===== config.mk =====
export PLATFORM = ihp-sg13g2
export DESIGN_NAME = mul_div_unit
export DESIGN_NICKNAME = d
export VERILOG_FILES = /design/src/rtl/mul_div_unit.sv
export SDC_FILE = /design/constraint.sdc
export NUM_CORES = 1
export LEC_CHECK = 0
export ABC_AREA = 1
export BUFFER_PORTS_ARGS = -buffer_cell sg13g2_buf_2
export CELL_PAD_IN_SITES_DETAIL_PLACEMENT = 1
export CELL_PAD_IN_SITES_GLOBAL_PLACEMENT = 1
export CORE_AREA = 18 18 297 300
export CTS_CLUSTER_DIAMETER = 30
export DETAILED_ROUTE_END_ITERATION = 16
export DIE_AREA = 0 0 315 318
export PLACE_DENSITY = 0.61
export REMOVE_ABC_BUFFERS = 1
export SYNTH_ARGS = -nofsm -noshare
export SYNTH_HDL_FRONTEND = slang
export SYNTH_SLANG_ARGS = --single-unit

===== constraint.sdc =====
create_clock -name clk -period 3.7 [get_ports clk]
set_input_delay 1.11 -clock clk [delete_from_list [all_inputs] [get_ports clk]]
set_output_delay 1.11 -clock clk [all_outputs]
set_load 0.05 [all_outputs]

===== src/rtl/mul_div_unit.sv =====
// Iterative multiply/divide unit: 32-cycle shift-add multiply, restoring divide, register-file writeback.
// Define MUL_DIV_UNIT_DIV_EN to build the divider; without it funct3 4..7 complete normally with result 0.
//
// state | meaning
// IDLE  | waiting for start; operands and op latched on accept
// CALC  | 32 iterations, then one cycle to sign-correct and register the result
// DONE  | valid strobe for one cycle
module mul_div_unit (
   input  logic        clk,
   input  logic        rst_n,
   input  logic        start,
   input  logic [2:0]  funct3,
   input  logic [31:0] rs1_val,
   input  logic [31:0] rs2_val,
   input  logic [4:0]  rd,
   output logic        busy,
   output logic        valid,
   output logic [31:0] result,
   output logic [4:0]  rd_out,
   output logic        wb_we
);

   typedef enum logic [1:0] {IDLE, CALC, DONE} state_t;

   state_t      state, state_nxt;
   logic [4:0]  cnt;
   logic        fin;
   logic [2:0]  op;
   logic [4:0]  rd_l;
   logic [31:0] opd;
   logic [63:0] acc;
   logic        neg_q;

   logic        is_div, sgn_a, sgn_b, neg_a, neg_b;
   logic [31:0] mag_a, mag_b;
   logic [32:0] sum33;
   logic [63:0] mul_nxt, step, prod_s;
   logic [31:0] mul_res, div_res, fin_res;

   // Both operations run on magnitudes; signs are restored in the finishing cycle.
   always_comb begin
      is_div = funct3[2];
      sgn_a  = funct3 inside {3'd0, 3'd1, 3'd2, 3'd4, 3'd6};
      sgn_b  = funct3 inside {3'd0, 3'd1, 3'd4, 3'd6};
      neg_a  = sgn_a & rs1_val[31];
      neg_b  = sgn_b & rs2_val[31];
      mag_a  = neg_a ? -rs1_val : rs1_val;
      mag_b  = neg_b ? -rs2_val : rs2_val;
   end

   // acc = {partial product, multiplier}: add multiplicand into the high half, shift right.
   always_comb begin
      sum33   = {1'b0, acc[63:32]} + (acc[0] ? {1'b0, opd} : 33'd0);
      mul_nxt = {sum33, acc[31:1]};
      prod_s  = neg_q ? -acc : acc;
      mul_res = (op == 3'd0) ? prod_s[31:0] : prod_s[63:32];
   end

`ifdef MUL_DIV_UNIT_DIV_EN
   logic [31:0] a_raw;
   logic        b_zero, neg_r;
   logic [32:0] r33;
   logic [33:0] trial;
   logic [63:0] div_nxt;
   logic [31:0] quo, rem;

   // acc = {remainder, dividend/quotient}: shift left, trial-subtract, restore on borrow.
   always_comb begin
      r33     = {acc[63:32], acc[31]};
      trial   = {1'b0, r33} - {2'b00, opd};
      div_nxt = trial[33] ? {r33[31:0], acc[30:0], 1'b0} : {trial[31:0], acc[30:0], 1'b1};
      quo     = b_zero ? 32'hFFFF_FFFF : (neg_q ? -acc[31:0] : acc[31:0]);
      rem     = b_zero ? a_raw : (neg_r ? -acc[63:32] : acc[63:32]);
      div_res = op[1] ? rem : quo;
      step    = op[2] ? div_nxt : mul_nxt;
   end

   always_ff @(posedge clk or negedge rst_n) begin
      if (!rst_n) begin
         a_raw  <= '0;
         b_zero <= 1'b0;
         neg_r  <= 1'b0;
      end else if (state == IDLE && start) begin
         a_raw  <= rs1_val;
         b_zero <= (rs2_val == 32'd0);
         neg_r  <= neg_a;
      end
   end
`else
   always_comb begin
      div_res = 32'd0;
      step    = mul_nxt;
   end
`endif

   always_comb fin_res = op[2] ? div_res : mul_res;

   always_ff @(posedge clk or negedge rst_n) begin
      if (!rst_n) state <= IDLE;
      else        state <= state_nxt;
   end

   always_comb begin
      state_nxt = state;
      case (state)
         IDLE:    if (start) state_nxt = CALC;
         CALC:    if (fin) state_nxt = DONE;
         DONE:    state_nxt = IDLE;
         default: state_nxt = IDLE;
      endcase
   end

   always_ff @(posedge clk or negedge rst_n) begin
      if (!rst_n) begin
         cnt    <= '0;
         fin    <= 1'b0;
         op     <= '0;
         rd_l   <= '0;
         opd    <= '0;
         acc    <= '0;
         neg_q  <= 1'b0;
         result <= '0;
         rd_out <= '0;
      end else begin
         case (state)
            IDLE: if (start) begin
               op    <= funct3;
               rd_l  <= rd;
               opd   <= is_div ? mag_b : mag_a;
               acc   <= {32'd0, is_div ? mag_a : mag_b};
               neg_q <= neg_a ^ neg_b;
               cnt   <= '0;
               fin   <= 1'b0;
            end
            CALC: if (!fin) begin
               acc <= step;
               cnt <= cnt + 5'd1;
               if (cnt == 5'd31) fin <= 1'b1;
            end else begin
               result <= fin_res;
               rd_out <= rd_l;
            end
            default: ;
         endcase
      end
   end

   assign busy  = (state == CALC) || (state == DONE);
   assign valid = (state == DONE);
   assign wb_we = valid && (rd_out != 5'd0);

endmodule


===== ihp-sg13g2_excerpts/config.mk =====
# Some lines of ihp-sg13g2/config.mk
# The design's config.mk overrides what is set with ?=.
export DONT_USE_CELLS += \
sg13g2_lgcp_1 \
sg13g2_sighold \
sg13g2_slgcp_1 \
sg13g2_dfrbp_2
export CORE_MARGIN ?= 17.5
export PLACE_DENSITY ?= 0.65
export MIN_ROUTING_LAYER    ?= Metal2
export MAX_ROUTING_LAYER    ?= Metal5

===== ihp-sg13g2_excerpts/tech.lef =====
# Some lines of ihp-sg13g2/lef/sg13g2_tech.lef
LAYER Metal1
  TYPE ROUTING ;
  DIRECTION HORIZONTAL ;
  PITCH 0.42 ;
  WIDTH 0.16 ;
END Metal1
LAYER Metal2
  TYPE ROUTING ;
  DIRECTION VERTICAL ;
  PITCH 0.48 ;
  WIDTH 0.20 ;
END Metal2
LAYER Metal3
  TYPE ROUTING ;
  DIRECTION HORIZONTAL ;
  PITCH 0.42 ;
  WIDTH 0.20 ;
END Metal3
LAYER Metal4
  TYPE ROUTING ;
  DIRECTION VERTICAL ;
  PITCH 0.48 ;
  WIDTH 0.20 ;
END Metal4
LAYER Metal5
  TYPE ROUTING ;
  DIRECTION HORIZONTAL ;
  PITCH 0.42 ;
  WIDTH 0.20 ;
END Metal5
# Some lines of ihp-sg13g2/lef/sg13g2_stdcell.lef
SITE CoreSite
  CLASS CORE ;
  SIZE 0.48 BY 3.78 ;
END CoreSite

===== ihp-sg13g2_excerpts/setRC.tcl =====
# Some lines of ihp-sg13g2/setRC.tcl
# Resistance in kohm and capacitance in pF, per um of wire. Final timing uses extracted values instead.
set_layer_rc -layer Metal2 -resistance 2.53519E-03 -capacitance 1.69121E-04
set_layer_rc -layer Metal3 -resistance 1.54329E-03 -capacitance 1.82832E-04
set_layer_rc -layer Metal4 -resistance 6.31424E-04 -capacitance 1.66454E-04
set_layer_rc -layer Metal5 -resistance 6.84051E-04 -capacitance 8.57431E-05
set_wire_rc -signal -resistance 2.07259E-03 -capacitance 1.73072E-04
set_wire_rc -clock -resistance 2.48603E-03 -capacitance 1.44812E-04

===== ihp-sg13g2_excerpts/cells.lib =====
/* Excerpt of the cell library that the flow read, with its values unchanged. Cells: for some kinds
   of gate, the type with the most total area after synthesis. Some cells of the worst setup path
   after synthesis are included. Delay tables are given for some arcs of that path. Of an arc's
   conditions, only those that set its delay on the path are kept. The other tables are samples, cut
   to their first index points. Everything else is left out. */
/* ihp-sg13g2/lib/sg13g2_stdcell_typ_1p20V_25C.lib */
library (sg13g2_stdcell_typ_1p20V_25C) {
  delay_model : table_lookup;
  capacitive_load_unit (1,pf);
  leakage_power_unit : "1pW";
  time_unit : "1ns";
  voltage_unit : "1V";
  nom_temperature : 25;
  nom_voltage : 1.2;
  operating_conditions (sg13g2_stdcell_typ_1p20V_25C) {
    process : 1;
    temperature : 25;
    voltage : 1.2;
  }
  power_lut_template (POWER_7x7ds1) {
    variable_1 : input_transition_time;
    variable_2 : total_output_net_capacitance;
  }
  lu_table_template (TIMING_DELAY_7x7ds1) {
    variable_1 : input_net_transition;
    variable_2 : total_output_net_capacitance;
  }
  power_lut_template (passive_POWER_7x1ds1) {
    variable_1 : input_transition_time;
  }
  cell (sg13g2_a21oi_1) {
    area : 9.072;
    cell_leakage_power : 114.477;
    pin (Y) {
      direction : "output";
      function : "!((A1*A2)+B1)";
      max_capacitance : 0.3;
    }
    pin (A1) {
      direction : "input";
      capacitance : 0.00301392;
    }
    pin (A2) {
      direction : "input";
      capacitance : 0.00304949;
    }
    pin (B1) {
      direction : "input";
      capacitance : 0.00287829;
    }
  }
  cell (sg13g2_a22oi_1) {
    area : 10.8486;
    pin (Y) {
      direction : "output";
      function : "!((A1*A2)+(B1*B2))";
      max_capacitance : 0.3;
      timing () {
        related_pin : "B2";
        timing_sense : negative_unate;
        timing_type : combinational;
        when : "(A1 * !A2)";
        cell_rise (TIMING_DELAY_7x7ds1) {
          index_1 ("0.0186, 0.0966, 0.174, 0.3294, 0.6408, 1.263, 2.5074");
          index_2 ("0.001, 0.0234, 0.039, 0.0648, 0.108, 0.18, 0.3");
          values ( \
            "0.0488768, 0.181292, 0.271338, 0.41983, 0.66821, 1.08206, 1.77091", \
            "0.0767183, 0.216653, 0.307048, 0.455959, 0.704842, 1.11851, 1.80894", \
            "0.0944001, 0.250369, 0.341671, 0.49049, 0.739276, 1.15394, 1.84245", \
            "0.118289, 0.310258, 0.410019, 0.563008, 0.81227, 1.22599, 1.91567", \
            "0.150558, 0.4019, 0.523683, 0.69707, 0.958837, 1.37604, 2.06512", \
            "0.191179, 0.527392, 0.684325, 0.902302, 1.20882, 1.66016, 2.35871", \
            "0.240286, 0.68933, 0.902984, 1.18863, 1.58235, 2.12844, 2.91052" \
          );
        }
      }
    }
    pin (A1) {
      direction : "input";
      capacitance : 0.00310361;
    }
    pin (A2) {
      direction : "input";
      capacitance : 0.00309569;
    }
    pin (B1) {
      direction : "input";
      capacitance : 0.00303787;
    }
    pin (B2) {
      direction : "input";
      capacitance : 0.00301539;
    }
  }
  cell (sg13g2_dfrbpq_1) {
    area : 48.9888;
    cell_leakage_power : 510.516;
    pin (Q) {
      direction : "output";
      function : "IQ";
      max_capacitance : 0.3;
    }
    pin (CLK) {
      direction : "input";
      capacitance : 0.00276968;
      internal_power () {
        rise_power (passive_POWER_7x1ds1) {
          index_1 ("0.0186, 0.0966");
          values ( \
            "0.0110468, 0.0106605" \
          );
        }
      }
    }
    pin (D) {
      direction : "input";
      capacitance : 0.00141962;
    }
    pin (RESET_B) {
      direction : "input";
      capacitance : 0.00508666;
    }
    ff (IQ,IQN) {
      clear : "RESET_B'";
      clocked_on : "CLK";
      next_state : "D";
    }
  }
  cell (sg13g2_inv_1) {
    area : 5.4432;
    pin (Y) {
      direction : "output";
      function : "!(A)";
      max_capacitance : 0.3;
      timing () {
        related_pin : "A";
        timing_sense : negative_unate;
        timing_type : combinational;
        cell_rise (TIMING_DELAY_7x7ds1) {
          index_1 ("0.0186, 0.0966, 0.174, 0.3294, 0.6408, 1.263, 2.5074");
          index_2 ("0.001, 0.0234, 0.039, 0.0648, 0.108, 0.18, 0.3");
          values ( \
            "0.0205647, 0.0848969, 0.128137, 0.199515, 0.318905, 0.518173, 0.849492", \
            "0.0398334, 0.127379, 0.172342, 0.243951, 0.363448, 0.563548, 0.894211", \
            "0.0494593, 0.16103, 0.211237, 0.285953, 0.405855, 0.604919, 0.93662", \
            "0.06145, 0.213087, 0.276414, 0.363301, 0.491278, 0.693125, 1.02497", \
            "0.0755205, 0.288689, 0.374069, 0.487653, 0.64212, 0.86334, 1.20383", \
            "0.0904964, 0.386189, 0.508826, 0.663145, 0.869187, 1.1435, 1.52963", \
            "0.103076, 0.507299, 0.680755, 0.904929, 1.19043, 1.56201, 2.05537" \
          );
        }
      }
    }
    pin (A) {
      direction : "input";
      capacitance : 0.00286745;
    }
  }
  cell (sg13g2_nand2_1) {
    area : 7.2576;
    cell_leakage_power : 81.2456;
    pin (Y) {
      direction : "output";
      function : "!(A*B)";
      max_capacitance : 0.3;
    }
    pin (A) {
      direction : "input";
      capacitance : 0.00288593;
    }
    pin (B) {
      direction : "input";
      capacitance : 0.00297812;
    }
  }
  cell (sg13g2_nand3_1) {
    area : 9.072;
    pin (Y) {
      direction : "output";
      function : "!(A*B*C)";
      max_capacitance : 0.3;
      timing () {
        related_pin : "B";
        timing_sense : negative_unate;
        timing_type : combinational;
        cell_fall (TIMING_DELAY_7x7ds1) {
          index_1 ("0.0186, 0.0966, 0.174, 0.3294, 0.6408, 1.263, 2.5074");
          index_2 ("0.001, 0.0234, 0.039, 0.0648, 0.108, 0.18, 0.3");
          values ( \
            "0.0533148, 0.188643, 0.281644, 0.435409, 0.692412, 1.12095, 1.83511", \
            "0.0793009, 0.223065, 0.316535, 0.470481, 0.727995, 1.15692, 1.87092", \
            "0.0964369, 0.254611, 0.349713, 0.504202, 0.761771, 1.19054, 1.9057", \
            "0.119542, 0.308527, 0.411013, 0.569884, 0.82877, 1.25777, 1.97299", \
            "0.151558, 0.395689, 0.514605, 0.689952, 0.960926, 1.39386, 2.10871", \
            "0.19783, 0.52577, 0.675432, 0.886294, 1.19177, 1.65365, 2.38264", \
            "0.268195, 0.709684, 0.911292, 1.18024, 1.55747, 2.09096, 2.88425" \
          );
        }
      }
    }
    pin (A) {
      direction : "input";
      capacitance : 0.00287977;
    }
    pin (B) {
      direction : "input";
      capacitance : 0.00300949;
    }
    pin (C) {
      direction : "input";
      capacitance : 0.00297917;
    }
  }
  cell (sg13g2_o21ai_1) {
    area : 9.072;
    cell_leakage_power : 126.64;
    pin (Y) {
      direction : "output";
      function : "!((A1+A2)*B1)";
      max_capacitance : 0.3;
      internal_power () {
        related_pin : "B1";
        rise_power (POWER_7x7ds1) {
          index_1 ("0.0186, 0.0966");
          index_2 ("0.001, 0.0234, 0.039");
          values ( \
            "0.00172614, 0.00224959, 0.00224182", \
            "0.00156982, 0.00200902, 0.00204874" \
          );
        }
      }
    }
    pin (A1) {
      direction : "input";
      capacitance : 0.00337155;
    }
    pin (A2) {
      direction : "input";
      capacitance : 0.0033406;
    }
    pin (B1) {
      direction : "input";
      capacitance : 0.00320963;
    }
  }
}

# Cells and area after synthesis, for the excerpt's cell types
# cell_type n area_um2
set synth_cell_usage {}
lappend synth_cell_usage {dfrbpq_1 150 7348.3}
lappend synth_cell_usage {o21ai_1 207 1877.9}
lappend synth_cell_usage {nand2_1 232 1683.8}
lappend synth_cell_usage {a21oi_1 139 1261.0}
lappend synth_cell_usage {inv_1 189 1028.8}
lappend synth_cell_usage {nand3_1 79 716.7}
lappend synth_cell_usage {a22oi_1 49 531.6}
lappend synth_cell_usage {{types not in the excerpt (21)} 479 4869.8}
lappend synth_cell_usage {{all cells} 1524 19317.9}

# Cell delays on the worst setup path before layout
# Ideal clock, no wire load.
dict set report synth_launch {
  path_kind {input to register}
  input_arrival_ns 1.1100
}
# cell_type arc edges input_slew_ns load_cap_pF cell_delay_ns
set synth_arcs {}
lappend synth_arcs {inv_1 A->Y fall->rise 0.0000 0.0091 0.0372}
lappend synth_arcs {nand3_1 B->Y rise->fall 0.0412 0.0051 0.0859}
lappend synth_arcs {nand2b_1 A_N->Y fall->fall 0.0693 0.0057 0.1038}
lappend synth_arcs {nor2_1 B->Y fall->rise 0.0491 0.0052 0.0701}
lappend synth_arcs {nand2_1 A->Y rise->fall 0.0665 0.0057 0.0662}
lappend synth_arcs {nor2_1 B->Y fall->rise 0.0526 0.0058 0.0752}
lappend synth_arcs {nand3_1 A->Y rise->fall 0.0721 0.0088 0.1119}
lappend synth_arcs {nor2_1 B->Y fall->rise 0.1030 0.0029 0.0720}
lappend synth_arcs {nand2_1 A->Y rise->fall 0.0593 0.0088 0.0784}
lappend synth_arcs {nor2_1 B->Y fall->rise 0.0677 0.0029 0.0619}
lappend synth_arcs {nand2_1 A->Y rise->fall 0.0526 0.0057 0.0614}
lappend synth_arcs {nor2_1 B->Y fall->rise 0.0502 0.0060 0.0754}
lappend synth_arcs {{[... 9 more ...]} -- -- -- -- --}
lappend synth_arcs {nor2_1 B->Y fall->rise 0.0524 0.0029 0.0572}
lappend synth_arcs {inv_1 A->Y rise->fall 0.0495 0.0057 0.0408}
lappend synth_arcs {nor2_1 B->Y fall->rise 0.0297 0.0061 0.0695}
lappend synth_arcs {nand2b_1 B->Y rise->fall 0.0705 0.0088 0.0894}
lappend synth_arcs {nor2_1 B->Y fall->rise 0.0688 0.0031 0.0636}
lappend synth_arcs {nand2b_1 B->Y rise->fall 0.0544 0.0057 0.0696}
lappend synth_arcs {nor2_1 B->Y fall->rise 0.0506 0.0060 0.0755}
lappend synth_arcs {nand3b_1 B->Y rise->fall 0.0730 0.0030 0.0865}
lappend synth_arcs {a21oi_1 A1->Y fall->rise 0.0583 0.0054 0.0863}
lappend synth_arcs {nand2b_1 A_N->Y rise->rise 0.0739 0.0029 0.0814}
lappend synth_arcs {nand3_1 A->Y rise->fall 0.0424 0.0030 0.0639}
lappend synth_arcs {a22oi_1 B2->Y fall->rise 0.0642 0.0014 0.0677}
dict set report synth_capture {
  arrival_time_ns 3.5228
  required_time_ns 3.5724
  slack_ns 0.0496
}

==> run metrics <==
Starting Density=between 20% and 30%; crit path DAT=about 4.6 ns; vias=12800; CTS buffer count=49; DRC=0; final setup skew=~0.0050 ns; largest cells by area after synthesis=dfrbpq_1, o21ai_1, nand2_1; final period utilization=119%; Clock Latency Late Sink=approximately 0.30 ns; Die Wd=between 300 and 400 um; die height=~320 um; Slew @ Worst Pin=roughly 0.64 ns; DR top layer=Metal5; pin count of the biggest net entering global routing=17; Antenna diodes=0; Max Cap Viol=0; Sw Pwr=around 3.8 mW; minimum clock period=4.39 ns; RSZ-0062 raised after global routing=true; pre-CTS setup slack=-0.794 ns; initial antenna violation count=0; yosys warns=1; CP max stage cell=xnor2_1; Root Buffer=buf_16; Ports=~120; CP Launch Type=input pin; Tapcells=0; Pre-antenna DRT Iters=4; Setup Crit Path Kind=input pin to flop; drt wl/cell=roughly 33 um; Worst Setup End Kind=flop; max-fanout violation count=1; synth unique cells=28; max-slew violation count=0; Area growth syn-to-layout=35.2%; # hold bufs at CTS=0; Clock Path Buffers=3; Remaining Overflow, GRT=0; Hold Fails Final Rpt=0; Worst Hold Class=flop to flop; Routability Congestion=approximately 0.49; via/cell ratio=around 6.2; final worst setup slack=-0.686 ns; clock-pin slew on the worst setup and hold paths=around 0.020 ns; hpwl dp=between 40000 and 50000 um; Yosys top cell area share=between 30% and 40%; Pwr per Cell Area=399 nW/um2; sw frac=between 30% and 40%; Synth Instances=approximately 1500; mapped cell area=just under 20000 um2; Crit path required time=~3.9 ns; Seq/Total Area, Yosys=around two fifths; Flop pwr share=35.6%; Crit path largest cell delay=between 0.1 and 0.15 ns; Cell Area, Placed=roughly 21000 um2; PortBufs=114; TritonCTS clock tree=done; full die area=100000 um2; # nets final=around 2100; CP dominant cell by count=buf_1; ANT nets after route=0; outcome=finished, violations left; DRT iter0 DRCs=about 910; Synth area leader=dfrbpq_1; Max FO, Critical Path=2; WL Metal2=36000 um; routed wire length=between 60000 and 70000 um; GRT Util Overall=under 10%; Max-Slew Margin vs Limit=74.3%; Clock power frac=25.6%; failing checks=max-fanout violations, negative setup slack; top_reg_cell synth=dfrbpq_1; core outline area=just under 80000 um2; Site Rows=74; vias in the first global route=13300; CTS H-tree depth=5; Seq cells post-synth=150; WL Metal4=around 4700 um; combinational share of power=between 30% and 40%; maximum vdd drop=12.2 mV; most numerous cell in the Yosys netlist=nand2_1; Pleak=between 3000 and 4000 nW; final setup fails=20; Avg Synthesized Cell Area=around 13 um2; Fmax=228 MHz; TritonCTS Sinks=150; Metal3 wire len=28300 um; first-pass GRT wire length=approximately 100000 um; Design Area, Final=26100 um2; Internal=between 6 and 7 mW; share of layout cells above drive strength 1=between 10 and 15%; synth cell count leaders=nand2_1, o21ai_1, inv_1
[power groups by stage]
stage | registers, mW | logic, mW | clock network [mW]
final | 3.71 | 4.04 | 2.67
after global routing | 3.78 | 4.50 | 2.77
after CTS | 3.70 | 3.88 | 2.69
after detailed placement | 3.70 | 3.81 | 0
after global placement | 3.69 | 3.73 | 0
after floorplan | 3.88 | 2.29 | 0
[cell usage in the layout (no fill, tap or decap), drive strengths merged, types with 28 or more instances in the layout]
cell / synthesis / layout
nand3: 79 / 79
nand2: 235 / 235
a22oi: 49 / 49
dfrbpq: 150 / 150
nor3: 35 / 35
a21oi: 139 / 139
xor2: 28 / 28
inv: 189 / 199
nand2b: 53 / 53
nor2: 127 / 127
o21ai: 207 / 207
xnor2: 70 / 70
buf: 77 / 608
[layout make-up]
class                   count  area (um2)
multi-input cells        1108       10700
fillers                  5882       51800
inverters                 189        1110
flip-flops and latches    150        7350
clock inverters            10        54.4
clock buffers              49        2220
repair buffers            559        4690
[metrics by stage]
step	power (mW)	hold WS [ns]	util [%]	cells	TNS, ns
final	10.4	0.288	33.5	2065	-5.52
after CTS	10.3	0.291	33.3	2100	-2.43
after detailed placement	7.51	0.283	27.6	1788	-9.91
after global routing	11.0	0.310	33.5	2065	-15.01
after floorplan	6.17	0.268	-	1447	-11.56
after global placement	7.43	0.282	27.6	1788	-8.88
[critical path: cells and delay by family]
family                    cells  cell delay [ns]
buffers and inverters        37             2.70
and+or+nand+nor               6             0.45
AOI/OAI and AO/OA             2             0.16
xor gates and xnor gates      1             0.13
[metal layers]
layer   GRT usage, %  vias up
Metal5             0        -
Metal4          1.24        7
Metal3          13.3      437
Metal2          22.5     6092
Metal1             -     6218
[sequential cells by signal, summed over array words and instances (netlist names)]
| signal | flops |
|---|---|
| rd_l | 5 |
| op | 3 |
| cnt | 5 |
| neg_q | 1 |
| opd | 32 |
| result | 32 |
| acc | 64 |
| rd_out | 5 |
| state | 2 |
| fin | 1 |
[logic make-up (layout without fill, tap and decap cells)]
group                  count (synthesis)  in the layout  share of synthesized area (%)
AO/OA/AOI/OAI                        414            414                           20.3
XOR/XNOR                              98             98                           7.36
buffers and inverters                266            807                           8.31
flip-flops                           150            150                           38.0
multiplexers                          10             10                          0.939
AND/OR/NAND/NOR                      586            586                           25.1
[final timing paths]
path                            startpoint    endpoint  slack (ns)  cells past startpoint
worst max-delay path            rs1_val[3]      acc[6]       -0.69                     46
worst min-delay path            result[18]  result[18]        0.29                      2
worst max register to register      acc[0]  result[31]        0.05                     29
worst min register to register  result[18]  result[18]        0.29                      2
max in group asynchronous            rst_n     opd[12]        1.70                      5
min in group asynchronous            rst_n  result[30]        1.06                      1
[timing repair]
item,CTS,global route
setup endpoints to repair,16,57
gates cloned,0,0
pin swaps,30,68
resized for setup,60,87
setup buffers,263,68
Power figures use the tool's default switching activity.
